This design was run with a modified .lib file in place of the original IHP SG13G2 PDK's. Gate delays, capacitances and power were changed (see the excerpt below), so these are not the results of the original IHP SG13G2. The PDK's .lef, .gds and wire RC files are unchanged.

**src/rtl/tdr_pkg.sv**
```systemverilog
// Shared constants, state encoding and sizing helper for the TDR sweep sequencer.
package tdr_pkg;

  localparam int CLK_FREQ            = 12_000_000;
  localparam int TAP_W_DEF           = 6;
  localparam int REP_W_DEF           = 8;
  localparam int SETTLE_CYCLES_DEF   = 16;
  localparam int CAPTURE_LAT_DEF     = 4;
  localparam int INTERVAL_US         = 100;
  localparam int INTERVAL_CYCLES_DEF = (CLK_FREQ / 1_000_000) * INTERVAL_US;

  typedef enum logic [2:0] {
    ST_IDLE    = 3'd0,
    ST_SETTLE  = 3'd1,
    ST_FIRE    = 3'd2,
    ST_CAPTURE = 3'd3,
    ST_HOLDOFF = 3'd4,
    ST_EMIT    = 3'd5,
    ST_DONE    = 3'd6
  } tdr_state_e;

  // Counter width able to hold the larger of two cycle budgets.
  function automatic int tmr_width(input int a, input int b);
    return $clog2(((a > b) ? a : b) + 1);
  endfunction

endpackage

```
**src/rtl/tdr_cycle_timer.sv**
```systemverilog
// Loadable down-counter; expired_o is high while the count sits at zero.
// A load of N makes expired_o rise N+1 cycles after the load cycle.
module tdr_cycle_timer #(
  parameter int W = 8
) (
  input  logic         clk,
  input  logic         areset_n,
  input  logic         load_i,
  input  logic [W-1:0] load_val_i,
  output logic         expired_o
);

  logic [W-1:0] cnt_q, cnt_d;

  always_comb begin
    cnt_d = cnt_q;
    if (load_i) begin
      cnt_d = load_val_i;
    end else if (cnt_q != '0) begin
      cnt_d = cnt_q - W'(1);
    end
  end

  always_ff @(posedge clk or negedge areset_n) begin
    if (!areset_n) begin
      cnt_q <= '0;
    end else begin
      cnt_q <= cnt_d;
    end
  end

  assign expired_o = (cnt_q == '0);

endmodule

```
**src/rtl/tdr_sweep_sequencer.sv**
```systemverilog
// Equivalent-time TDR sweep: per tap, settle, fire a burst of spaced triggers, count hits,
// then emit one result word; EMIT stalls the sweep until result_ready_i.
module tdr_sweep_sequencer
  import tdr_pkg::*;
#(
  parameter int TAP_W           = TAP_W_DEF,
  parameter int REP_W           = REP_W_DEF,
  parameter int SETTLE_CYCLES   = SETTLE_CYCLES_DEF,
  parameter int CAPTURE_LAT     = CAPTURE_LAT_DEF,
  parameter int INTERVAL_CYCLES = INTERVAL_CYCLES_DEF
) (
  input  logic             clk,
  input  logic             areset_n,
  input  logic             start_i,
  input  logic             abort_i,
  input  logic [TAP_W-1:0] num_taps_i,
  input  logic [REP_W-1:0] reps_i,
  input  logic             sample_i,
  output logic             trigger_o,
  output logic [TAP_W-1:0] delay_tap_o,
  output logic             result_valid_o,
  input  logic             result_ready_i,
  output logic [TAP_W-1:0] result_tap_o,
  output logic [REP_W-1:0] result_hits_o,
  output logic             busy_o,
  output logic             done_o
);

  localparam int TMR_W = tmr_width(INTERVAL_CYCLES, SETTLE_CYCLES);
  // The interval timer is reloaded at the capture point, so the capture and
  // holdoff loads together span exactly INTERVAL_CYCLES from FIRE to FIRE.
  localparam logic [TMR_W-1:0] SETTLE_LD  = TMR_W'(SETTLE_CYCLES - 1);
  localparam logic [TMR_W-1:0] CAPTURE_LD = TMR_W'(CAPTURE_LAT - 1);
  localparam logic [TMR_W-1:0] HOLDOFF_LD = TMR_W'(INTERVAL_CYCLES - CAPTURE_LAT - 2);

  tdr_state_e       state_q, state_d;
  logic [TAP_W-1:0] tap_q, tap_d;
  logic [TAP_W-1:0] num_taps_q, num_taps_d;
  logic [REP_W-1:0] reps_q, reps_d;
  logic [REP_W-1:0] rep_q, rep_d;
  logic [REP_W-1:0] acc_q, acc_d;

  logic             settle_load, settle_exp;
  logic             ivl_load, ivl_exp;
  logic [TMR_W-1:0] ivl_val;

  tdr_cycle_timer #(.W(TMR_W)) u_settle_tmr (
    .clk       (clk),
    .areset_n  (areset_n),
    .load_i    (settle_load),
    .load_val_i(SETTLE_LD),
    .expired_o (settle_exp)
  );

  tdr_cycle_timer #(.W(TMR_W)) u_ivl_tmr (
    .clk       (clk),
    .areset_n  (areset_n),
    .load_i    (ivl_load),
    .load_val_i(ivl_val),
    .expired_o (ivl_exp)
  );

  always_comb begin
    state_d     = state_q;
    tap_d       = tap_q;
    num_taps_d  = num_taps_q;
    reps_d      = reps_q;
    rep_d       = rep_q;
    acc_d       = acc_q;
    settle_load = 1'b0;
    ivl_load    = 1'b0;
    ivl_val     = CAPTURE_LD;

    if (abort_i) begin
      state_d = ST_IDLE;
      tap_d   = '0;
      rep_d   = '0;
      acc_d   = '0;
    end else begin
      case (state_q)
        ST_IDLE: begin
          if (start_i) begin
            num_taps_d = num_taps_i;
            reps_d     = reps_i;
            tap_d      = '0;
            rep_d      = '0;
            acc_d      = '0;
            if ((num_taps_i == '0) || (reps_i == '0)) begin
              state_d = ST_DONE;
            end else begin
              state_d     = ST_SETTLE;
              settle_load = 1'b1;
            end
          end
        end
        ST_SETTLE: begin
          if (settle_exp) state_d = ST_FIRE;
        end
        ST_FIRE: begin
          ivl_load = 1'b1;
          ivl_val  = CAPTURE_LD;
          rep_d    = rep_q + REP_W'(1);
          state_d  = ST_CAPTURE;
        end
        ST_CAPTURE: begin
          if (ivl_exp) begin
            acc_d    = acc_q + {{(REP_W-1){1'b0}}, sample_i};
            ivl_load = 1'b1;
            ivl_val  = HOLDOFF_LD;
            state_d  = ST_HOLDOFF;
          end
        end
        ST_HOLDOFF: begin
          if (ivl_exp) state_d = (rep_q == reps_q) ? ST_EMIT : ST_FIRE;
        end
        ST_EMIT: begin
          if (result_ready_i) begin
            acc_d = '0;
            rep_d = '0;
            if (tap_q == num_taps_q - TAP_W'(1)) begin
              state_d = ST_DONE;
            end else begin
              tap_d       = tap_q + TAP_W'(1);
              settle_load = 1'b1;
              state_d     = ST_SETTLE;
            end
          end
        end
        ST_DONE: begin
          tap_d   = '0;
          state_d = ST_IDLE;
        end
        default: begin
          tap_d   = '0;
          state_d = ST_IDLE;
        end
      endcase
    end
  end

  always_ff @(posedge clk or negedge areset_n) begin
    if (!areset_n) begin
      state_q    <= ST_IDLE;
      tap_q      <= '0;
      num_taps_q <= '0;
      reps_q     <= '0;
      rep_q      <= '0;
      acc_q      <= '0;
    end else begin
      state_q    <= state_d;
      tap_q      <= tap_d;
      num_taps_q <= num_taps_d;
      reps_q     <= reps_d;
      rep_q      <= rep_d;
      acc_q      <= acc_d;
    end
  end

  // Outputs decode straight from registers so reset clears them without a clock edge.
  assign trigger_o      = (state_q == ST_FIRE);
  assign result_valid_o = (state_q == ST_EMIT);
  assign result_tap_o   = result_valid_o ? tap_q : '0;
  assign result_hits_o  = result_valid_o ? acc_q : '0;
  assign busy_o         = (state_q != ST_IDLE);
  assign done_o         = (state_q == ST_DONE);
  assign delay_tap_o    = tap_q;

endmodule

```
**config.mk**
```make
export PLATFORM = ihp-sg13g2
export DESIGN_NAME = tdr_sweep_sequencer
export DESIGN_NICKNAME = d
export VERILOG_FILES = /design/src/rtl/tdr_pkg.sv /design/src/rtl/tdr_cycle_timer.sv /design/src/rtl/tdr_sweep_sequencer.sv
export SDC_FILE = /design/constraint.sdc
export NUM_CORES = 1
export LEC_CHECK = 0
export ABC_AREA = 1
export BUFFER_PORTS_ARGS = -buffer_cell sg13g2_buf_2
export CAP_MARGIN = 5
export CORE_MARGIN = 20
export CORE_UTILIZATION = 39
export DETAILED_ROUTE_END_ITERATION = 6
export GPL_ROUTABILITY_DRIVEN = 0
export LIB_FILES = /design/modified/sg13g2_stdcell_typ_1p20V_25C.lib
export PLACE_DENSITY = 0.57
export SYNTH_ARGS = -nofsm -noshare
export SYNTH_HDL_FRONTEND = slang
export SYNTH_SLANG_ARGS = --single-unit
```
**constraint.sdc**
```tcl
create_clock -name clk -period 2.2 [get_ports clk]
set_input_delay 0.33 -clock clk [delete_from_list [all_inputs] [get_ports clk]]
set_output_delay 0.33 -clock clk [all_outputs]
set_load 0.03 [all_outputs]
```
**ihp-sg13g2_excerpts/config.mk**
```make
# Some lines of ihp-sg13g2/config.mk
# The design's config.mk overrides what is set with ?=.
export DONT_USE_CELLS += \
sg13g2_lgcp_1 \
sg13g2_sighold \
sg13g2_slgcp_1 \
sg13g2_dfrbp_2
export IO_PLACER_V ?= Metal2
export IO_PLACER_H ?= Metal3
export CORE_MARGIN ?= 17.5
export PLACE_DENSITY ?= 0.65
export MIN_ROUTING_LAYER    ?= Metal2
export MAX_ROUTING_LAYER    ?= Metal5
```
**ihp-sg13g2_excerpts/tech.lef**
```lef
# Some lines of ihp-sg13g2/lef/sg13g2_tech.lef
LAYER Metal2
  TYPE ROUTING ;
  DIRECTION VERTICAL ;
  PITCH 0.48 ;
  WIDTH 0.20 ;
END Metal2
LAYER Metal3
  TYPE ROUTING ;
  DIRECTION HORIZONTAL ;
  PITCH 0.42 ;
  WIDTH 0.20 ;
END Metal3
LAYER Metal4
  TYPE ROUTING ;
  DIRECTION VERTICAL ;
  PITCH 0.48 ;
  WIDTH 0.20 ;
END Metal4
LAYER Metal5
  TYPE ROUTING ;
  DIRECTION HORIZONTAL ;
  PITCH 0.42 ;
  WIDTH 0.20 ;
END Metal5
# Some lines of ihp-sg13g2/lef/sg13g2_stdcell.lef
SITE CoreSite
  CLASS CORE ;
  SIZE 0.48 BY 3.78 ;
END CoreSite
```
**ihp-sg13g2_excerpts/setRC.tcl**
```tcl
# Some lines of ihp-sg13g2/setRC.tcl
# kohm/um and pF/um, for estimates until the routed wires are extracted.
set_layer_rc -layer Metal2 -resistance 2.53519E-03 -capacitance 1.69121E-04
set_layer_rc -layer Metal3 -resistance 1.54329E-03 -capacitance 1.82832E-04
set_layer_rc -layer Metal4 -resistance 6.31424E-04 -capacitance 1.66454E-04
set_layer_rc -layer Metal5 -resistance 6.84051E-04 -capacitance 8.57431E-05
set_wire_rc -signal -resistance 2.07259E-03 -capacitance 1.73072E-04
set_wire_rc -clock -resistance 2.48603E-03 -capacitance 1.44812E-04
```
**ihp-sg13g2_excerpts/modified/cells.lib**
```liberty
/* Modified .lib (not the original IHP SG13G2 values) */
/* Excerpt of the modified library that the flow read. It holds, for a selection of cell families,
   the type with the most total area after synthesis (run 1). It also covers part of the worst setup
   path after layout (run 1). Some of that path's arcs have their delay table, with only the index
   points near the path's slews and loads. The other tables are samples, cut to their first index
   points. Everything else is left out. */
/* /design/modified/sg13g2_stdcell_typ_1p20V_25C.lib (modified) */
library (sg13g2_stdcell_typ_1p20V_25C) {
  delay_model : table_lookup;
  capacitive_load_unit (1,pf);
  leakage_power_unit : "1pW";
  time_unit : "1ns";
  voltage_unit : "1V";
  nom_voltage : 1.2;
  power_lut_template (POWER_7x7ds1) {
    variable_1 : input_transition_time;
    variable_2 : total_output_net_capacitance;
  }
  lu_table_template (TIMING_DELAY_7x7ds1) {
    variable_1 : input_net_transition;
    variable_2 : total_output_net_capacitance;
  }
  power_lut_template (passive_POWER_7x1ds1) {
    variable_1 : input_transition_time;
  }
  cell (sg13g2_a21oi_1) {
    area : 9.072;
    cell_leakage_power : 247.27;
    pin (Y) {
      direction : "output";
      function : "!((A1*A2)+B1)";
    }
    pin (A1) {
      direction : "input";
      capacitance : 0.00352629;
    }
    pin (A2) {
      direction : "input";
      capacitance : 0.0035679;
    }
    pin (B1) {
      direction : "input";
      capacitance : 0.0033676;
    }
  }
  cell (sg13g2_a21oi_2) {
    area : 14.5152;
    pin (Y) {
      direction : "output";
      function : "!((A1*A2)+B1)";
      timing () {
        related_pin : "A1";
        timing_sense : negative_unate;
        timing_type : combinational;
        cell_rise (TIMING_DELAY_7x7ds1) {
          index_1 ("0.0186, 0.0966");
          index_2 ("0.001, 0.0468");
          values ( \
            "0.0537884, 0.224935", \
            "0.0847954, 0.265725" \
          );
        }
      }
    }
    pin (A1) {
      direction : "input";
      capacitance : 0.00680126;
    }
    pin (A2) {
      direction : "input";
      capacitance : 0.00711393;
    }
    pin (B1) {
      direction : "input";
      capacitance : 0.00659893;
    }
  }
  cell (sg13g2_and2_1) {
    area : 9.072;
    cell_leakage_power : 184.397;
    pin (X) {
      direction : "output";
      function : "(A*B)";
      timing () {
        related_pin : "A";
        timing_sense : positive_unate;
        timing_type : combinational;
        cell_rise (TIMING_DELAY_7x7ds1) {
          index_1 ("0.0186, 0.0966, 0.174");
          index_2 ("0.001, 0.0234, 0.039");
          values ( \
            "0.124639, 0.253954, 0.336116", \
            "0.185156, 0.316301, 0.398319", \
            "0.224869, 0.357567, 0.44001" \
          );
        }
      }
    }
    pin (A) {
      direction : "input";
      capacitance : 0.00264426;
    }
    pin (B) {
      direction : "input";
      capacitance : 0.00263756;
    }
  }
  cell (sg13g2_buf_1) {
    area : 7.2576;
    pin (X) {
      direction : "output";
      function : "A";
      timing () {
        related_pin : "A";
        timing_sense : positive_unate;
        timing_type : combinational;
        cell_rise (TIMING_DELAY_7x7ds1) {
          index_1 ("0.0186, 0.0966, 0.174");
          index_2 ("0.001, 0.0234, 0.039");
          values ( \
            "0.0735573, 0.170666, 0.235159", \
            "0.122802, 0.220857, 0.285455", \
            "0.153606, 0.252753, 0.317228" \
          );
        }
      }
    }
    pin (A) {
      direction : "input";
      capacitance : 0.00228602;
    }
  }
  cell (sg13g2_buf_2) {
    area : 9.072;
    cell_leakage_power : 406.661;
    pin (X) {
      direction : "output";
      function : "A";
    }
    pin (A) {
      direction : "input";
      capacitance : 0.00264545;
    }
  }
  cell (sg13g2_dfrbpq_1) {
    area : 48.9888;
    cell_leakage_power : 980.191;
    pin (Q) {
      direction : "output";
      function : "IQ";
    }
    pin (CLK) {
      direction : "input";
      capacitance : 0.00360058;
      internal_power () {
        rise_power (passive_POWER_7x1ds1) {
          index_1 ("0.0186, 0.0966, 0.174");
          values ( \
            "0.0058548, 0.00565007, 0.00566406" \
          );
        }
      }
    }
    pin (D) {
      direction : "input";
      capacitance : 0.00184551;
    }
    pin (RESET_B) {
      direction : "input";
      capacitance : 0.00661266;
    }
    ff (IQ,IQN) {
      clear : "RESET_B'";
      clocked_on : "CLK";
      next_state : "D";
    }
  }
  cell (sg13g2_dfrbpq_2) {
    area : 50.8032;
    pin (Q) {
      direction : "output";
      function : "IQ";
      timing () {
        related_pin : "CLK";
        timing_sense : non_unate;
        timing_type : rising_edge;
        cell_fall (TIMING_DELAY_7x7ds1) {
          index_1 ("0.0186, 0.0966");
          index_2 ("0.001, 0.0468");
          values ( \
            "0.275213, 0.378129", \
            "0.337215, 0.440012" \
          );
        }
      }
    }
    pin (CLK) {
      direction : "input";
      capacitance : 0.00361278;
    }
    pin (D) {
      direction : "input";
      capacitance : 0.00185026;
    }
    pin (RESET_B) {
      direction : "input";
      capacitance : 0.00666994;
    }
    ff (IQ,IQN) {
      clear : "RESET_B'";
      clocked_on : "CLK";
      next_state : "D";
    }
  }
  cell (sg13g2_inv_1) {
    area : 5.4432;
    cell_leakage_power : 91.9847;
    pin (Y) {
      direction : "output";
      function : "!(A)";
      timing () {
        related_pin : "A";
        timing_sense : negative_unate;
        timing_type : combinational;
        cell_rise (TIMING_DELAY_7x7ds1) {
          index_1 ("0.0186, 0.0966");
          index_2 ("0.001, 0.0234");
          values ( \
            "0.0275567, 0.113762", \
            "0.0533768, 0.170688" \
          );
        }
      }
      internal_power () {
        related_pin : "A";
        rise_power (POWER_7x7ds1) {
          index_1 ("0.0186, 0.0966, 0.174");
          index_2 ("0.001, 0.0234, 0.039");
          values ( \
            "0.000895838, 0.00115199, 0.00114847", \
            "0.000895573, 0.0010094, 0.00105463", \
            "0.00100383, 0.000976538, 0.00100386" \
          );
        }
      }
    }
    pin (A) {
      direction : "input";
      capacitance : 0.00375636;
    }
  }
  cell (sg13g2_mux2_1) {
    area : 18.144;
    cell_leakage_power : 623.238;
    pin (X) {
      direction : "output";
      function : "(!S*A0)+(S*A1)";
      timing () {
        related_pin : "A0";
        timing_sense : positive_unate;
        timing_type : combinational;
        cell_rise (TIMING_DELAY_7x7ds1) {
          index_1 ("0.0186, 0.0966");
          index_2 ("0.001, 0.0234, 0.039");
          values ( \
            "0.12753, 0.241528, 0.313183", \
            "0.184858, 0.299392, 0.371203" \
          );
        }
      }
    }
    pin (A0) {
      direction : "input";
      capacitance : 0.0030308;
    }
    pin (A1) {
      direction : "input";
      capacitance : 0.00314422;
    }
    pin (S) {
      direction : "input";
      capacitance : 0.00550484;
    }
  }
  cell (sg13g2_nand2_1) {
    area : 7.2576;
    cell_leakage_power : 125.931;
    pin (Y) {
      direction : "output";
      function : "!(A*B)";
      internal_power () {
        related_pin : "B";
        rise_power (POWER_7x7ds1) {
          index_1 ("0.0186, 0.0966");
          index_2 ("0.001, 0.0234");
          values ( \
            "0.00174552, 0.00187754", \
            "0.00160901, 0.00175573" \
          );
        }
      }
    }
    pin (A) {
      direction : "input";
      capacitance : 0.00279935;
    }
    pin (B) {
      direction : "input";
      capacitance : 0.00288878;
    }
  }
  cell (sg13g2_nand3_1) {
    area : 9.072;
    pin (Y) {
      direction : "output";
      function : "!(A*B*C)";
      timing () {
        related_pin : "C";
        timing_sense : negative_unate;
        timing_type : combinational;
        cell_fall (TIMING_DELAY_7x7ds1) {
          index_1 ("0.0966, 0.174");
          index_2 ("0.001, 0.0234");
          values ( \
            "0.105274, 0.284179", \
            "0.126859, 0.317732" \
          );
        }
      }
    }
    pin (A) {
      direction : "input";
      capacitance : 0.00279338;
    }
    pin (B) {
      direction : "input";
      capacitance : 0.00291921;
    }
    pin (C) {
      direction : "input";
      capacitance : 0.00288979;
    }
  }
  cell (sg13g2_nor2_1) {
    area : 7.2576;
    cell_leakage_power : 200.675;
    pin (Y) {
      direction : "output";
      function : "!(A+B)";
    }
    pin (A) {
      direction : "input";
      capacitance : 0.00337515;
    }
    pin (B) {
      direction : "input";
      capacitance : 0.00324016;
    }
  }
  cell (sg13g2_nor2_2) {
    area : 10.8864;
    pin (Y) {
      direction : "output";
      function : "!(A+B)";
      timing () {
        related_pin : "B";
        timing_sense : negative_unate;
        timing_type : combinational;
        cell_rise (TIMING_DELAY_7x7ds1) {
          index_1 ("0.0186, 0.0966, 0.174");
          index_2 ("0.001, 0.0234");
          values ( \
            "0.0419322, 0.134078", \
            "0.0696396, 0.179877", \
            "0.0838971, 0.218178" \
          );
        }
      }
    }
    pin (A) {
      direction : "input";
      capacitance : 0.00644169;
    }
    pin (B) {
      direction : "input";
      capacitance : 0.0062208;
    }
  }
  cell (sg13g2_o21ai_1) {
    area : 9.072;
    cell_leakage_power : 329.264;
    pin (Y) {
      direction : "output";
      function : "!((A1+A2)*B1)";
      timing () {
        related_pin : "A1";
        timing_sense : negative_unate;
        timing_type : combinational;
        cell_rise (TIMING_DELAY_7x7ds1) {
          index_1 ("0.0186, 0.0966");
          index_2 ("0.001, 0.0234");
          values ( \
            "0.110288, 0.368985", \
            "0.157325, 0.422453" \
          );
        }
      }
    }
    pin (A1) {
      direction : "input";
      capacitance : 0.00343898;
    }
    pin (A2) {
      direction : "input";
      capacitance : 0.00340741;
    }
    pin (B1) {
      direction : "input";
      capacitance : 0.00327382;
    }
  }
  cell (sg13g2_xnor2_1) {
    area : 14.5152;
    cell_leakage_power : 305.784;
    pin (Y) {
      direction : "output";
      function : "!(A^B)";
      timing () {
        related_pin : "A";
        timing_sense : non_unate;
        timing_type : combinational;
        cell_rise (TIMING_DELAY_7x7ds1) {
          index_1 ("0.0186, 0.0966");
          index_2 ("0.001, 0.0234");
          values ( \
            "0.0826821, 0.283351", \
            "0.124545, 0.332246" \
          );
        }
      }
    }
    pin (A) {
      direction : "input";
      capacitance : 0.00528448;
    }
    pin (B) {
      direction : "input";
      capacitance : 0.00478301;
    }
  }
}
```
Results with the modified .lib:
[Word level (Yosys, flattened, before mapping)]
Index checks and enable logic that the tools add are counted.
Storage, ports and cells
  flip-flop bits (word level): 61
  bits of input ports: 20
  output and inout port bits: 24
  logic and storage cells: 89
Cells by class
  add/subtract/negate cells: 6
  equal/unequal tests: 15
  muxes and demuxes: 40
  bitwise operators: 1
  reductions and logical operators: 19
Operators with widths (count)
  $mux 11: 7
  $mux 8: 6
  $pmux 8 s3: 2
  $mux 6: 5
  $mux 3: 9
  $logic_not 11->1: 2
  $reduce_bool 11->1: 2
  $sub 11x1->11 const B: 2
  $pmux 3 s6: 1
  $pmux 6 s3: 1
  $ne 3x3->1 const B: 5
  $eq 3x3->1 const B: 3
  $add 8x1->8: 1
  $add 8x1->8 const B: 1
  $eq 8x8->1: 1
  $logic_not 8->1: 1
  $reduce_and 4->1: 2
  $reduce_bool 4->1: 2
  $mux 1: 7
  $add 6x1->6 const B: 1
  $eq 3x2->1 const B: 2
  $eq 6x6->1: 1
  $logic_not 6->1: 1
  $reduce_and 3->1: 2
  12 further kinds: 14

[Depth between registers and ports, before layout]
Gate-level depths: netlist (run 1).
  depth in word-level cells: 7
  gate-level depth with buffers: 13
  depth with buffers taken out: 12

[Hierarchy]
A second synthesis (run 1) with hierarchy kept.
Second synthesis, totals
  cells, all modules: 493
  area, all modules: 6551.8 um2
Modules (own cells, without submodules)
  tdr_sweep_sequencer: instances 1, cells an instance 325, area an instance 4323.7 um2, seq. area each 1910.6 um2
  tdr_cycle_timer: instances 2, cells an instance 84, area an instance 1114.0 um2, seq. area each 538.9 um2

[Least setup slack after synthesis (run 1)]
Ideal clock, no wire load.
  path type: reg2reg
  start point: reg tap_q[1] (netlist: delay_tap_o[1])
  end point: reg tap_q[2] (netlist: delay_tap_o[2])
  library setup time: 238 ps
  arrival time: 1781 ps
  required time: 1962 ps
  slack: 181 ps
  cell stages (with the launch flop): 11
  path buffers: 1
  period minus slack after synthesis: 2019 ps
  cell sequence: dfrbpq_1 > xnor2_1 > nand3_1 > nand2_1 > nand2_1 > nor2_1 > nand3_1 > nand2_1 > nand2_1 > buf_2 > o21ai_1
Between the ends
  word-level cells in the longest chain between the ends: 5
  elaborated cells between the ends (all ways): 8
  those cells by class: add/sub: 1; eq/ne: 2; mux: 4; reduce/logical: 1
RTL lines
  from (decl): RTL line tdr_sweep_sequencer.sv:37  | logic [TAP_W-1:0] tap_q, tap_d;
  from (signal assigned): RTL line tdr_sweep_sequencer.sv:151  | tap_q <= tap_d;
  $add 6x1->6: RTL line tdr_sweep_sequencer.sv:123  | tap_d = tap_q + TAP_W'(1);
  $mux 6: RTL line tdr_sweep_sequencer.sv:120  | if (tap_q == num_taps_q - TAP_W'(1)) begin
  $mux 6: RTL line tdr_sweep_sequencer.sv:117  | if (result_ready_i) begin
  $pmux 6 s3: RTL line tdr_sweep_sequencer.sv:80  | case (state_q)
  $mux 6: RTL line tdr_sweep_sequencer.sv:74  | if (abort_i) begin
Parallel ways exist; a longest one is shown, timed or not. The select of a mux whose other input is x is not followed.
A chain may end at the register's enable or synchronous reset.

[Worst setup path in the final report (run 1)]
  start point: reg u_ivl_tmr.cnt_q[0]
  end point: reg state_q[2]
Between the ends
  word-level cells in the longest chain between the ends: 3
  elaborated cells between the ends (all ways): 4
  those cells by class: eq/ne: 2; reduce/logical: 2
RTL lines
  from (decl): RTL line tdr_cycle_timer.sv:13  | logic [W-1:0] cnt_q, cnt_d;
  from (signal assigned): RTL line tdr_cycle_timer.sv:28  | cnt_q <= cnt_d;
  $logic_not 11->1 (*): RTL line tdr_cycle_timer.sv:32  | assign expired_o = (cnt_q == '0);
  $ne 3x3->1 (no line)
  $reduce_and 5->1 (no line) (*)
  to (signal assigned): RTL line tdr_sweep_sequencer.sv:150  | state_q <= state_d;
  to (decl): RTL line tdr_sweep_sequencer.sv:36  | tdr_state_e state_q, state_d;
Every way passes the cells marked *; elsewhere a longest branch is shown, timed or not.

[Use of the excerpt's cells after synthesis (run 1)]
Instances and area
  dfrbpq_1: count 61, area of all instances 2988.3 um2
  nand2_1: count 112, area of all instances 812.9 um2
  inv_1: count 73, area of all instances 397.4 um2
  nor2_1: count 54, area of all instances 391.9 um2
  nand3_1: count 38, area of all instances 344.7 um2
  a21oi_1: count 32, area of all instances 290.3 um2
  mux2_1: count 9, area of all instances 163.3 um2
  xnor2_1: count 9, area of all instances 130.6 um2
  o21ai_1: count 13, area of all instances 117.9 um2
  buf_2: count 7, area of all instances 63.5 um2
  nor2_2: count 3, area of all instances 32.7 um2
  a21oi_2: count 1, area of all instances 14.5 um2
  buf_1: count 2, area of all instances 14.5 um2
  and2_1: count 1, area of all instances 9.1 um2
  types not in the excerpt (12): count 55, area of all instances 564.2 um2
  all cells: count 470, area of all instances 6335.8 um2

[Slew, load and delay along the final worst setup path (run 1)]
Loads are pin plus wire capacitance. Wire resistance can move a delay away from a plain table lookup.
Start of the path
  path type: reg2reg
  launch clock arrival: 0.5187 ns
Arc by arc
  dfrbpq_2: arc CLK->Q, edge in and out rise->fall, wire delay to the input 0.0000 ns, input slew 0.0575 ns, load capacitance 0.0123 pF, arc delay 0.3314 ns, arrival at the output 0.8501 ns
  nor2_2: arc B->Y, edge in and out fall->rise, wire delay to the input 0.0001 ns, input slew 0.0530 ns, load capacitance 0.0154 pF, arc delay 0.1183 ns, arrival at the output 0.9685 ns
  nand4_1: arc B->Y, edge in and out rise->fall, wire delay to the input 0.0002 ns, input slew 0.1117 ns, load capacitance 0.0116 pF, arc delay 0.2403 ns, arrival at the output 1.2090 ns
  nor2b_2: arc A->Y, edge in and out fall->rise, wire delay to the input 0.0001 ns, input slew 0.2066 ns, load capacitance 0.0064 pF, arc delay 0.1167 ns, arrival at the output 1.3259 ns
  nand3_1: arc C->Y, edge in and out rise->fall, wire delay to the input 0.0000 ns, input slew 0.0979 ns, load capacitance 0.0096 pF, arc delay 0.1747 ns, arrival at the output 1.5006 ns
  nor2b_2: arc A->Y, edge in and out fall->rise, wire delay to the input 0.0001 ns, input slew 0.1306 ns, load capacitance 0.0106 pF, arc delay 0.1207 ns, arrival at the output 1.6215 ns
  nand3_1: arc C->Y, edge in and out rise->fall, wire delay to the input 0.0001 ns, input slew 0.1029 ns, load capacitance 0.0168 pF, arc delay 0.2336 ns, arrival at the output 1.8551 ns
  buf_2: arc A->X, edge in and out fall->fall, wire delay to the input 0.0002 ns, input slew 0.2019 ns, load capacitance 0.0121 pF, arc delay 0.2118 ns, arrival at the output 2.0672 ns
  a21oi_2: arc A1->Y, edge in and out fall->rise, wire delay to the input 0.0001 ns, input slew 0.0552 ns, load capacitance 0.0182 pF, arc delay 0.1343 ns, arrival at the output 2.2016 ns
  buf_1: arc A->X, edge in and out rise->rise, wire delay to the input 0.0001 ns, input slew 0.1323 ns, load capacitance 0.0087 pF, arc delay 0.1709 ns, arrival at the output 2.3726 ns
  nand3_1: arc B->Y, edge in and out rise->fall, wire delay to the input 0.0001 ns, input slew 0.0699 ns, load capacitance 0.0040 pF, arc delay 0.1131 ns, arrival at the output 2.4858 ns
  nand2_1: arc B->Y, edge in and out fall->rise, wire delay to the input 0.0000 ns, input slew 0.0927 ns, load capacitance 0.0031 pF, arc delay 0.0742 ns, arrival at the output 2.5600 ns
At the end point
  arrival time: 2.5601 ns
  required time: 2.5185 ns
  slack: -0.0416 ns

Results with the modified .lib:
==> results of run 1 <==
[cells by family after synthesis]
family                    count (synthesis)  share of synthesized area (%)
AOI/OAI and AO/OA                        48                           7.04
xor gates and xnor gates                 13                           2.98
buffers and inverters                    85                           8.08
DFF                                      61                           47.2
muxes                                     9                           2.58
and+or+nand+nor                         254                           32.2
[layer usage]
metal	track usage [%]	share of wire [%]	vias up
Metal5	0	0	-
Metal4	0	0.87	0
Metal3	9.77	46	23
Metal2	13.5	53	1369
Metal1	-	-	1772
[critical path: stages (launching register included)]
cell and delay [ps]:
dfrbpq_2 330, nor2_2 120, nand4_1 240, nor2b_2 120, nand3_1 170, nor2b_2 120
nand3_1 230, buf_2 210, a21oi_2 130, buf_1 170, nand3_1 110, nand2_1 70
[synthesized netlist by cell type, drive strengths merged (3+ instances only)]
master    n  area share (%)
nor2b     9             1.4
nor4      4            0.69
nand2   117              14
nor3     15             2.1
nand4     3            0.52
nand2b   10             1.4
nand3    38             5.4
inv      74             6.4
mux2      9             2.6
buf      11             1.7
xnor2     9             2.1
a21oi    33             4.8
o21ai    13             1.9
xor2      4            0.92
nor2     57             6.7
dfrbpq   61              47
[final timing paths]
| path | to | slack [ps] | depth (start not counted) |
|---|---|---|---|
| min | num_taps_q[1] | 100 | 3 |
| max reg2reg | state_q[2] | -40 | 11 |
| min reg2reg | u_settle_tmr.cnt_q[10] | 480 | 2 |
| max | state_q[2] | -40 | 11 |
| max in group asynchronous | u_settle_tmr.cnt_q[5] | 1200 | 3 |
| min in group asynchronous | acc_q[7] | 190 | 1 |
[sequential cells by signal (all words and copies together), names as in the netlist]
| signal | count |
|---|---|
| u_settle_tmr.cnt_q | 11 |
| u_ivl_tmr.cnt_q | 11 |
| reps_q | 8 |
| num_taps_q | 6 |
| rep_q | 8 |
| delay_tap_o | 6 |
| acc_q | 8 |
| state_q | 3 |
[report_power, final]
part	internal [mW]	switching [mW]
combinational	0.423	0.726
clock	0.404	0.353
sequential	1.06	0.147
total	1.89	1.23
[final cells by class]
cell class                      instances  area [µm²]
Clock buffer                           17         392
Clock inverter                          3        16.3
Fill cell                             970        8020
Inverter                               74         421
Multi-Input combinational cell        324        2920
Sequential cell                        61        3000
Timing Repair Buffer                  114        1100
[what timing repair did]
item                       in CTS  in global routing
setup endpoints to repair      21                 58
setup buffers                   6                 18
pin swaps                       0                 14
resized for setup              11                 49
==> metrics.csv, run 1 <==
stage;metric;value;unit
route;routed_wl;11400;µm
route;vias;3164;
floorplanning;die_area;28000;µm²
floorplanning;die_w;167;µm
route;metal4WireLength;100;µm
critical_path;cp-end-kind;flop;
critical_path;cp.required;2520;ps
timing;worstMarginPinSlew;444;ps
global_route;grt_pass1_vias;3241;
critical_path;rr_startpoint;u_ivl_tmr.cnt_q[0];
yosys;synth_ff_type;dfrbpq_1;
floorplanning;io_pins;44;
critical_path;worstSetupPathType;reg2reg;
timing;period_needed;2240;ps
layout;final_cell_area;7850;µm²
layout;num_antenna_cells;0;
pwr;leakagePower;1390;nW
timing;fin_crit_sh;102;%
layout;fin_cells;593;
cts;clock_latency;520;ps
timing;slew_viol_final;0;
cts;cts_buffers;17;
global_route;grt_pass1_wl;18400;µm
route;antenna_left;0;
outcome;violations;max-fanout violations, negative setup slack;
min_path;hold_path.startpoint;num_taps_i[1];
floorplanning;die_y;167;µm
layout;utilization;49.5;%
route;avgViaCountPerCell;5.34;
pwr;p_per_area;397;nW/µm²
layout;layout_common_cells;nand2_1 (104), inv_1 (71), dfrbpq_1 (55), buf_1 (55), buf_2 (48);
pwr;fin_total_pwr;3.12;mW
critical_path;startpoint_type;flop;
timing;slew_headroom;82.3;%
cts;htreeDepth;4;
layout;layout_commonest_cell;nand2_1;
placement;dp.cells;549;
pwr;ir_worst_vdd;9.12;mV
timing;rsz0062_at_grt;true;
timing;skew;9.29;ps
global_route;grt_usage;5.72;%
floorplanning;core_area;15900;µm²
yosys;syn_avg_cell_area;13.5;µm²
cts;clockBufferDepth;2;
run;maxCapViolCount;0;
placement;port_buffers;43;
route;dr_wl_metal3;5300;µm
route;drtIter0Drc;94;
yosys;ys_ff_latch;61;
floorplanning;fp-row-count;33;
cts;cts.hold.buffers_added;0;
yosys;ys_seq_area_share;47.2;%
yosys;synth_nets;490;
global_route;grt_max_degree;17;
timing;max_freq;446;MHz
floorplanning;n_tap_cell;0;
cts;cts_sinks;61;
cts;cts-root-buf;buf_4;
timing;drv_fanout;1;
layout;nNetsFinal;612;
timing;fin_ws;-41.6;ps
route;route.layer.metal2.wl;6050;µm
cts;clk_pin_slew;60;ps
global_route;grt_overflow_total;0;
layout;syn_to_final_growth;23.9;%
outcome;status;complete, but fails checks;
route;post_drt_wl_per_cell;19.3;µm
critical_path;path_max_fanout;4;
timing;hold_violations;0;
cts;tritoncts;done;
timing;fin_hold_ws;98.4;ps
floorplanning;start_util;39.9;%
placement;place_ws;26.9;ps
route;drt_pass1_iterations;4;
critical_path;critPathLaunch;u_ivl_tmr.cnt_q[0];
placement;dp.final_hpwl;8960;µm
yosys;ys_types;26;
yosys;ys_warn_count;1;
timing;setup_viol;10;
global_route;antenna_found_initial;0;
route;route.detailed.drc;0;
layout;drive_gt1_share;20.4;%
placement;placed_cell_area;6990;µm²
min_path;hp-class;in2reg;
timing;fin_tns_setup;-160;ps
yosys;syn_area;6340;µm²
yosys;synthCells;470;
critical_path;worstPathArrival;2560;ps
Note: power is estimated with default switching activity, not from simulation.
==> inputs of run 2 (changes only) <==
- PLACE_DENSITY: 0.57 -> 0.55
Results with the modified .lib:
==> run 2 against run 1 <==
  * The flow finishes with violations (max-fanout violations)
  * First-iteration DRC count increased by 14%
  * Fmax increased by 4.8%
  * Flip-flop and latch count unchanged
  * Setup slack better by 100 ps
  * Design area about the same
  * Global-route usage increased by 0.18 points
  * Largest cell class unchanged
==> metrics.csv, run 2 (synthesized netlist as in run 1, its figures left out) <==
stage;metric;value;unit;change
critical_path;cp-end-kind;flop;;unchanged
route;antenna_left;0;;unchanged
timing;fin_hold_ws;93.0;ps;was 98.4 ps
pwr;p_comb_share;37.0;%;was 36.8%
global_route;use_metal3;9.90;%;was 9.77%
min_path;hp-class;in2reg;;unchanged
cts;tritoncts;done;;unchanged
outcome;status;complete, but fails checks;;unchanged
timing;max_freq;468;MHz;was 446 MHz
timing;skew;8.93;ps;was 9.29 ps
layout;nNetsFinal;620;;was 612
timing;period_needed;2140;ps;was 2240 ps
timing;slew_viol_final;0;;unchanged
critical_path;worstPathArrival;2470;ps;was 2560 ps
cts;cts-root-buf;buf_4;;unchanged
critical_path;startpoint_type;flop;;unchanged
pwr;p_int;1.90;mW;was 1.89 mW
route;routed_wl;12000;µm;was 11400 µm
cts;clock_latency;520;ps;about the same
pwr;ir_worst_vdd;6.80;mV;was 9.12 mV
floorplanning;fp-row-count;33;;unchanged
placement;port_buffers;43;;unchanged
pwr;p_per_area;401;nW/µm²;was 397 nW/µm²
floorplanning;die_w;167;µm;unchanged
cts;clk_pin_slew;60;ps;about the same
pwr;leakagePower;1390;nW;about the same
floorplanning;die_area;28000;µm²;unchanged
floorplanning;core_area;15900;µm²;unchanged
route;avgViaCountPerCell;5.34;;about the same
pwr;power_frac_clock;24.4;%;was 24.3%
global_route;grt_pass1_vias;3316;;was 3241
outcome;violations;max-fanout violations;;was max-fanout violations, negative setup slack
route;route.detailed.drc;0;;unchanged
critical_path;worstSetupPathType;reg2reg;;unchanged
global_route;grt_usage;5.90;%;was 5.72%
cts;clockBufferDepth;2;;unchanged
cts;cts_buffers;17;;unchanged
timing;rsz0062_at_grt;true;;unchanged
pwr;p_sw;1.25;mW;was 1.23 mW
placement;dp.final_hpwl;9130;µm;was 8960 µm
critical_path;cp.required;2530;ps;was 2520 ps
global_route;gr-usage-metal4;0;%;unchanged
global_route;grt_max_degree;17;;unchanged
timing;setup_viol;0;;was 10
global_route;use_metal2;14.2;%;was 13.5%
global_route;grt.busiest_layer;Metal2;;unchanged
run;maxCapViolCount;0;;unchanged
timing;worstMarginPinSlew;420;ps;was 444 ps
route;post_drt_wl_per_cell;19.9;µm;was 19.3 µm
layout;fillers;977;;was 970
route;drt_pass1_iterations;4;;unchanged
pwr;sw_frac_of_total;39.7;%;was 39.3%
floorplanning;start_util;39.9;%;unchanged
floorplanning;n_tap_cell;0;;unchanged
pwr;fin_total_pwr;3.15;mW;was 3.12 mW
critical_path;path_max_fanout;4;;unchanged
global_route;grt_overflow_total;0;;unchanged
layout;syn_to_final_growth;23.9;%;about the same
pwr;power_frac_seq;38.6;%;was 38.8%
global_route;antenna_found_initial;0;;unchanged
route;vias;3211;;was 3164
floorplanning;die_y;167;µm;unchanged
layout;top_regs;u_ivl_tmr.cnt_q: 11 flops, u_settle_tmr.cnt_q: 11 flops;;unchanged
timing;fin_crit_sh;97.2;%;was 102%
route;drtIter0Drc;107;;was 94
timing;drv_fanout;1;;unchanged
timing;hold_violations;0;;unchanged
floorplanning;io_pins;44;;unchanged
layout;num_antenna_cells;0;;unchanged
timing;slew_headroom;83.2;%;was 82.3%
cts;htreeDepth;4;;unchanged
global_route;grt_pass1_wl;19200;µm;was 18400 µm
layout;layout_commonest_cell;nand2_1;;unchanged
layout;drive_gt1_share;21.0;%;was 20.4%
cts;cts_sinks;61;;unchanged
layout;layout_common_cells;nand2_1 (99), inv_1 (70), buf_1 (63);;was nand2_1 (104), inv_1 (71), dfrbpq_1 (55), buf_1 (55), buf_2 (48)
-- run 2: changes by cell type in the layout (fill, tap and decap cells not counted), moves of 2 or more --
cell     before  now
nor2_2       12    9
buf_1        55   63
buf_2        48   51
inv_2         4    7
nand2_1     104   99
nor2_1       45   48
nand2_2      13   18
buf_8        24   22
inv_4         2    0
-- run 2: final timing paths --
check / from / endpoint / slack [ps] / depth (start not counted)
worst max register to register: u_ivl_tmr.cnt_q[0] / state_q[2] / 60 / 12
max in group asynchronous: areset_n / num_taps_q[3] / 1310 / 3
worst max-delay path: u_ivl_tmr.cnt_q[0] / state_q[2] / 60 / 12
worst min-delay path: num_taps_i[0] / num_taps_q[0] / 90 / 3
min in group asynchronous: areset_n / u_settle_tmr.cnt_q[10] / 210 / 1
worst min register to register: u_settle_tmr.cnt_q[10] / u_settle_tmr.cnt_q[10] / 480 / 2
-- run 2: timing repair --
action	CTS	global route
endpoints found under the hold margin	0	0
resized for setup	5	46
pin swaps	4	10
setup endpoints to repair	18	67
hold buffers	0	0
setup buffers	15	20
-- run 2: cell type report --
class                           count  area [µm²]  area share, %
Sequential cell                    61        3000           38.2
Multi-Input combinational cell    324        2930           37.4
Timing Repair Buffer              122        1090           13.9
Inverter                           74         415           5.29
Clock buffer                       17         392           4.99
Clock inverter                      3        16.3          0.208
-- run 2: power groups by stage --
stage	Sequential, mW	Combinational [mW]	Clock [mW]
after floorplan	1.21	0.714	0
after global placement	1.22	1.00	0
after detailed placement	1.23	1.02	0
after CTS	1.21	1.05	0.784
after global routing	1.25	1.33	0.827
final	1.22	1.17	0.769
-- run 2: stage by stage --
stage / TNS, ps / util [%] / instance area [µm²] / setup WS [ps] / std cells
finish: 0 / 49.5 / 7850 / 61.1 / 601
global route: -2450 / 49.5 / 7850 / -168 / 601
CTS: 0 / 47.5 / 7540 / 15.4 / 581
detailed placement: -17.8 / 44.1 / 6990 / -14.9 / 546
global placement: 0 / 44.1 / 6990 / 69.7 / 546
floorplan: 0 / - / 6340 / 181 / 470
-- run 2: worst max-delay path, cell delays in order, from the launching register on --
cell	delay, ps
dfrbpq_1	330
nor2_2	100
nand4_1	190
nor2b_2	120
nand3_1	170
nor2b_2	130
nand3_1	170
buf_2	210
a21oi_2	160
buf_1	180
nand2_2	90
nand2_2	60
nand2_2	50
-- run 2: routing by layer --
metal / wire (µm) / vias up
Metal1: - / 1790
Metal3: 5360 / 26
Metal2: 6490 / 1395
Metal5: 0 / -
Metal4: 130 / 0
==> inputs of run 3 (changes only) <==
- ABC_AREA: 1 -> 0
- ABC_CLOCK_PERIOD_IN_PS: default -> 2200
Results with the modified .lib:
==> run 3 against run 2 <==
  * Via count is 0.56% lower
  * Design area is 1.5% higher
  * Setup slack worse by 110 ps
  * The run ends with max-fanout violations, negative setup slack unresolved
  * Flip-flop and latch count stayed put
  * Core utilization is 2.9 points higher
  * Critical path type unchanged
  * Sequential share of layout area is 0.54 points lower
  * Clock power is 12% higher
  * First-iteration DRC count is 47% higher
  * Global-route usage is 0.45 points higher
  * Critical path depth is 2 lower
  * Hold slack better by 43 ps
==> metrics.csv, run 3 <==
stage;metric;value;unit;change
outcome;status;complete, but fails checks;;unchanged
outcome;violations;max-fanout violations, negative setup slack;;was max-fanout violations
yosys;ys_warn_count;1;;unchanged
layout;layout_common_cells;buf_1 (82), o21ai_1 (58), dfrbpq_1 (52);;was nand2_1 (99), inv_1 (70), buf_1 (63)
cts;tritoncts;done;;unchanged
layout;top_regs;u_ivl_tmr.cnt_q: 11 flops, u_settle_tmr.cnt_q: 11 flops;;unchanged
floorplanning;die_w;166;µm;was 167 µm
route;route.detailed.drc;0;;unchanged
timing;slew_headroom;83.3;%;was 83.2%
placement;port_buffers;43;;unchanged
pwr;p_per_area;357;nW/µm²;was 401 nW/µm²
global_route;grt_overflow_total;0;;unchanged
layout;syn_to_final_growth;28.6;%;was 23.9%
run;maxCapViolCount;0;;unchanged
pwr;leakagePower;1290;nW;was 1390 nW
layout;fin_cells;538;;was 601
pwr;p_sw;1.03;mW;was 1.25 mW
cts;cts_buffers;17;;unchanged
timing;period_needed;2250;ps;was 2140 ps
floorplanning;core_area;15200;µm²;was 15900 µm²
floorplanning;start_util;40.7;%;was 39.9%
route;highest_layer;Metal4;;unchanged
critical_path;critPathMaxStageDelay;340;ps;was 330 ps
route;vias;3193;;was 3211
pwr;ir_worst_vdd;11.2;mV;was 6.80 mV
critical_path;r2r_slack;-50;ps;was 60 ps
layout;final-seq-area;3000;µm²;about the same
yosys;synthCells;389;;was 470
global_route;antenna_found_initial;0;;unchanged
route;drtIter0Drc;157;;was 107
placement;dp.final_hpwl;9370;µm;was 9130 µm
cts;htreeDepth;4;;unchanged
floorplanning;die_area;27600;µm²;was 28000 µm²
cts;clock_latency;520;ps;about the same
timing;worstMarginPinSlew;418;ps;was 420 ps
pwr;power_frac_seq;40.9;%;was 38.6%
timing;drv_fanout;1;;unchanged
layout;nNetsFinal;546;;was 620
critical_path;cp.required;2530;ps;about the same
cts;cts_sinks;61;;unchanged
yosys;yosysMostFrequentCell;dfrbpq_1;;was nand2_1
cts;cts-root-buf;buf_4;;unchanged
critical_path;worstPathArrival;2580;ps;was 2470 ps
floorplanning;io_pins;44;;unchanged
critical_path;r2r_end;u_settle_tmr.cnt_q[1];;was state_q[2]
yosys;ys_types;32;;was 26
timing;setup_viol;11;;was 0
yosys;ys_ff_latch;61;;unchanged
timing;rsz0062_at_grt;true;;unchanged
route;drt_pass1_iterations;4;;unchanged
yosys;ys_seq_area_share;48.2;%;was 47.2%
layout;fillers;900;;was 977
critical_path;cp-end-kind;flop;;unchanged
route;post_drt_wl_per_cell;23.7;µm;was 19.9 µm
layout;drive_gt1_share;21.4;%;was 21.0%
floorplanning;n_tap_cell;0;;unchanged
global_route;grt_max_degree;17;;unchanged
placement;place_ws;-144;ps;was -14.9 ps
min_path;hold_depth;2;;was 3
route;metal4WireLength;360;µm;was 130 µm
route;route.layer.metal2.wl;6780;µm;was 6490 µm
layout;num_antenna_cells;0;;unchanged
yosys;syn_area;6190;µm²;was 6340 µm²
route;routed_wl;12700;µm;was 12000 µm
route;dr_wl_metal3;5590;µm;was 5360 µm
layout;multi_input_area;3080;µm²;was 2930 µm²
min_path;hold_path.startpoint;reps_i[6];;was num_taps_i[0]
yosys;synth_nets;409;;was 490
yosys;synth_largest_area_cell;dfrbpq_1;;unchanged
critical_path;rr_startpoint;num_taps_q[3];;was u_ivl_tmr.cnt_q[0]
route;avgViaCountPerCell;5.93;;was 5.34
pwr;power_frac_clock;30.4;%;was 24.4%
floorplanning;die_y;166;µm;was 167 µm
global_route;grt_usage;6.35;%;was 5.90%
critical_path;reg2reg_depth;10;;was 12
global_route;grt_pass1_wl;20200;µm;was 19200 µm
min_path;holdPathEnd;reps_q[6];;was num_taps_q[0]
timing;skew;8.28;ps;was 8.93 ps
critical_path;startpoint_type;flop;;unchanged
critical_path;worst-path-buf-inv;3;;was 2
critical_path;worstSetupPathType;reg2reg;;unchanged
timing;fin_ws;-52.4;ps;was 61.1 ps
placement;dp.cells;482;;was 546
yosys;syn_avg_cell_area;15.9;µm²;was 13.5 µm²
timing;fin_crit_sh;102;%;was 97.2%
yosys;synth_top_cells_by_count;dfrbpq_1 (61), o21ai_1 (58), nor2_1 (36);;was nand2_1 (112), inv_1 (73), dfrbpq_1 (61)
timing;fin_hold_ws;136;ps;was 93.0 ps
cts;clockBufferDepth;2;;unchanged
critical_path;cpMostUsedCell;buf_1;;was nand2_2
critical_path;crit_family;simple AND/OR/NAND/NOR gates;;unchanged
yosys;synth.area.top_cells;dfrbpq_1 (48%), o21ai_1 (8.5%), mux2_1 (4.4%);;was dfrbpq_1 (47%), nand2_1 (13%), inv_1 (6.3%)
critical_path;slowest_stage;dfrbpq_2;;was dfrbpq_1
min_path;hp-class;in2reg;;unchanged
timing;slew_viol_final;0;;unchanged
pwr;p_comb_share;28.7;%;was 37.0%
cts;clk_pin_slew;60;ps;about the same
timing;hold_violations;0;;unchanged
yosys;synth_ff_type;dfrbpq_1;;unchanged
route;antenna_left;0;;unchanged
layout;layout_commonest_cell;buf_1;;was nand2_1
critical_path;path_max_fanout;6;;was 4
pwr;sw_frac_of_total;36.1;%;was 39.7%
floorplanning;fp-row-count;32;;was 33
critical_path;cp_cell_sequence;nor4_2 -> xor2_1 -> a221oi_1 -> nand3b_1 -> buf_1 -> nand4_1 -> o21ai_1 -> buf_4 -> buf_1 -> nand2b_1;;was nor2_2 -> nand4_1 -> nor2b_2 -> nand3_1 -> nor2b_2 -> nand3_1 -> buf_2 -> a21oi_2 -> buf_1 -> nand2_2 -> nand2_2 -> nand2_2
timing;max_freq;444;MHz;was 468 MHz
global_route;grt_pass1_vias;3238;;was 3316
yosys;yosys.area.top_type_share;48.2;%;was 47.2%
pwr;p_int;1.82;mW;was 1.90 mW
-- run 3: cell types whose count changed after synthesis, sizes merged, moves of 6 or more --
| cell | previous run | this run |
|---|---|---|
| o21ai | 13 | 58 |
| a21oi | 33 | 23 |
| nand2 | 117 | 26 |
| buf | 11 | 17 |
| nand3 | 38 | 16 |
| mux2 | 9 | 15 |
| nor2 | 57 | 36 |
| inv | 74 | 9 |
| xnor2 | 9 | 15 |
| a221oi | 0 | 6 |
| and2 | 1 | 27 |
-- run 3: logic make-up (layout without fill, tap and decap cells) --
logic type / Yosys count / count (layout) / synth area share (%)
AND/OR/NAND/NOR: 176 / 176 / 25.6
AO/OA/AOI/OAI: 92 / 92 / 14.3
flip-flops: 61 / 61 / 48.2
buffers and inverters: 26 / 175 / 3.02
XOR/XNOR: 19 / 19 / 4.45
multiplexers: 15 / 15 / 4.39
-- run 3: final cells by class --
cell class / count / area share, %
clock buffers: 31 / 6.47
repair buffers: 135 / 16.5
multi-input cells: 302 / 38.6
inverters: 9 / 0.706
flip-flops and latches: 61 / 37.7
-- run 3: what timing repair did --
item | CTS | global route
setup endpoints to repair | 37 | 47
hold buffers | 0 | 0
resized for setup | 29 | 23
pin swaps | 6 | 24
setup buffers | 13 | 12
-- run 3: per-layer routing --
metal	up-vias	track usage (%)
Metal5	-	0
Metal3	61	10.1
Metal4	0	0.162
Metal1	1701	-
Metal2	1431	15.8
-- run 3: power groups by stage --
stage               logic [mW]  clock network, mW  registers (mW)
floorplan                0.505                  0            1.15
global placement         0.711                  0            1.18
detailed placement       0.717                  0            1.18
CTS                      0.777              0.884            1.16
global route             0.916              0.939            1.19
finish                   0.817              0.864            1.16
-- run 3: stage by stage --
step	utilization, %	area [µm²]	power [mW]	TNS [ps]
detailed placement	45.8	6970	1.90	-1430
global route	52.4	7970	3.05	-4750
floorplan	-	6200	1.65	-134
CTS	51.1	7780	2.82	-59.1
global placement	45.8	6970	1.89	-562
finish	52.4	7970	2.85	-290
-- run 3: how the worst max path moves through the flow --
stage,start,endpoint,slack (ps),cells after the start
5_1_grt,u_ivl_tmr.cnt_q[0],acc_q[6],-200,8
6_report,num_taps_q[3],u_settle_tmr.cnt_q[1],-50,10
3_3_place_gp,num_taps_q[0],delay_tap_o[0],-80,9
2_1_floorplan,state_q[2],result_hits_o[0],-10,6
3_5_place_dp,num_taps_q[0],u_settle_tmr.cnt_q[4],-140,8
4_1_cts,num_taps_q[0],u_settle_tmr.cnt_q[1],-20,10
-- run 3: worst reg2reg max path, stage by stage (launching register included) --
cell,delay [ps]
dfrbpq_2,340
nor4_2,270
xor2_1,180
a221oi_1,210
nand3b_1,170
buf_1,140
nand4_1,170
o21ai_1,130
buf_4,250
buf_1,130
nand2b_1,90
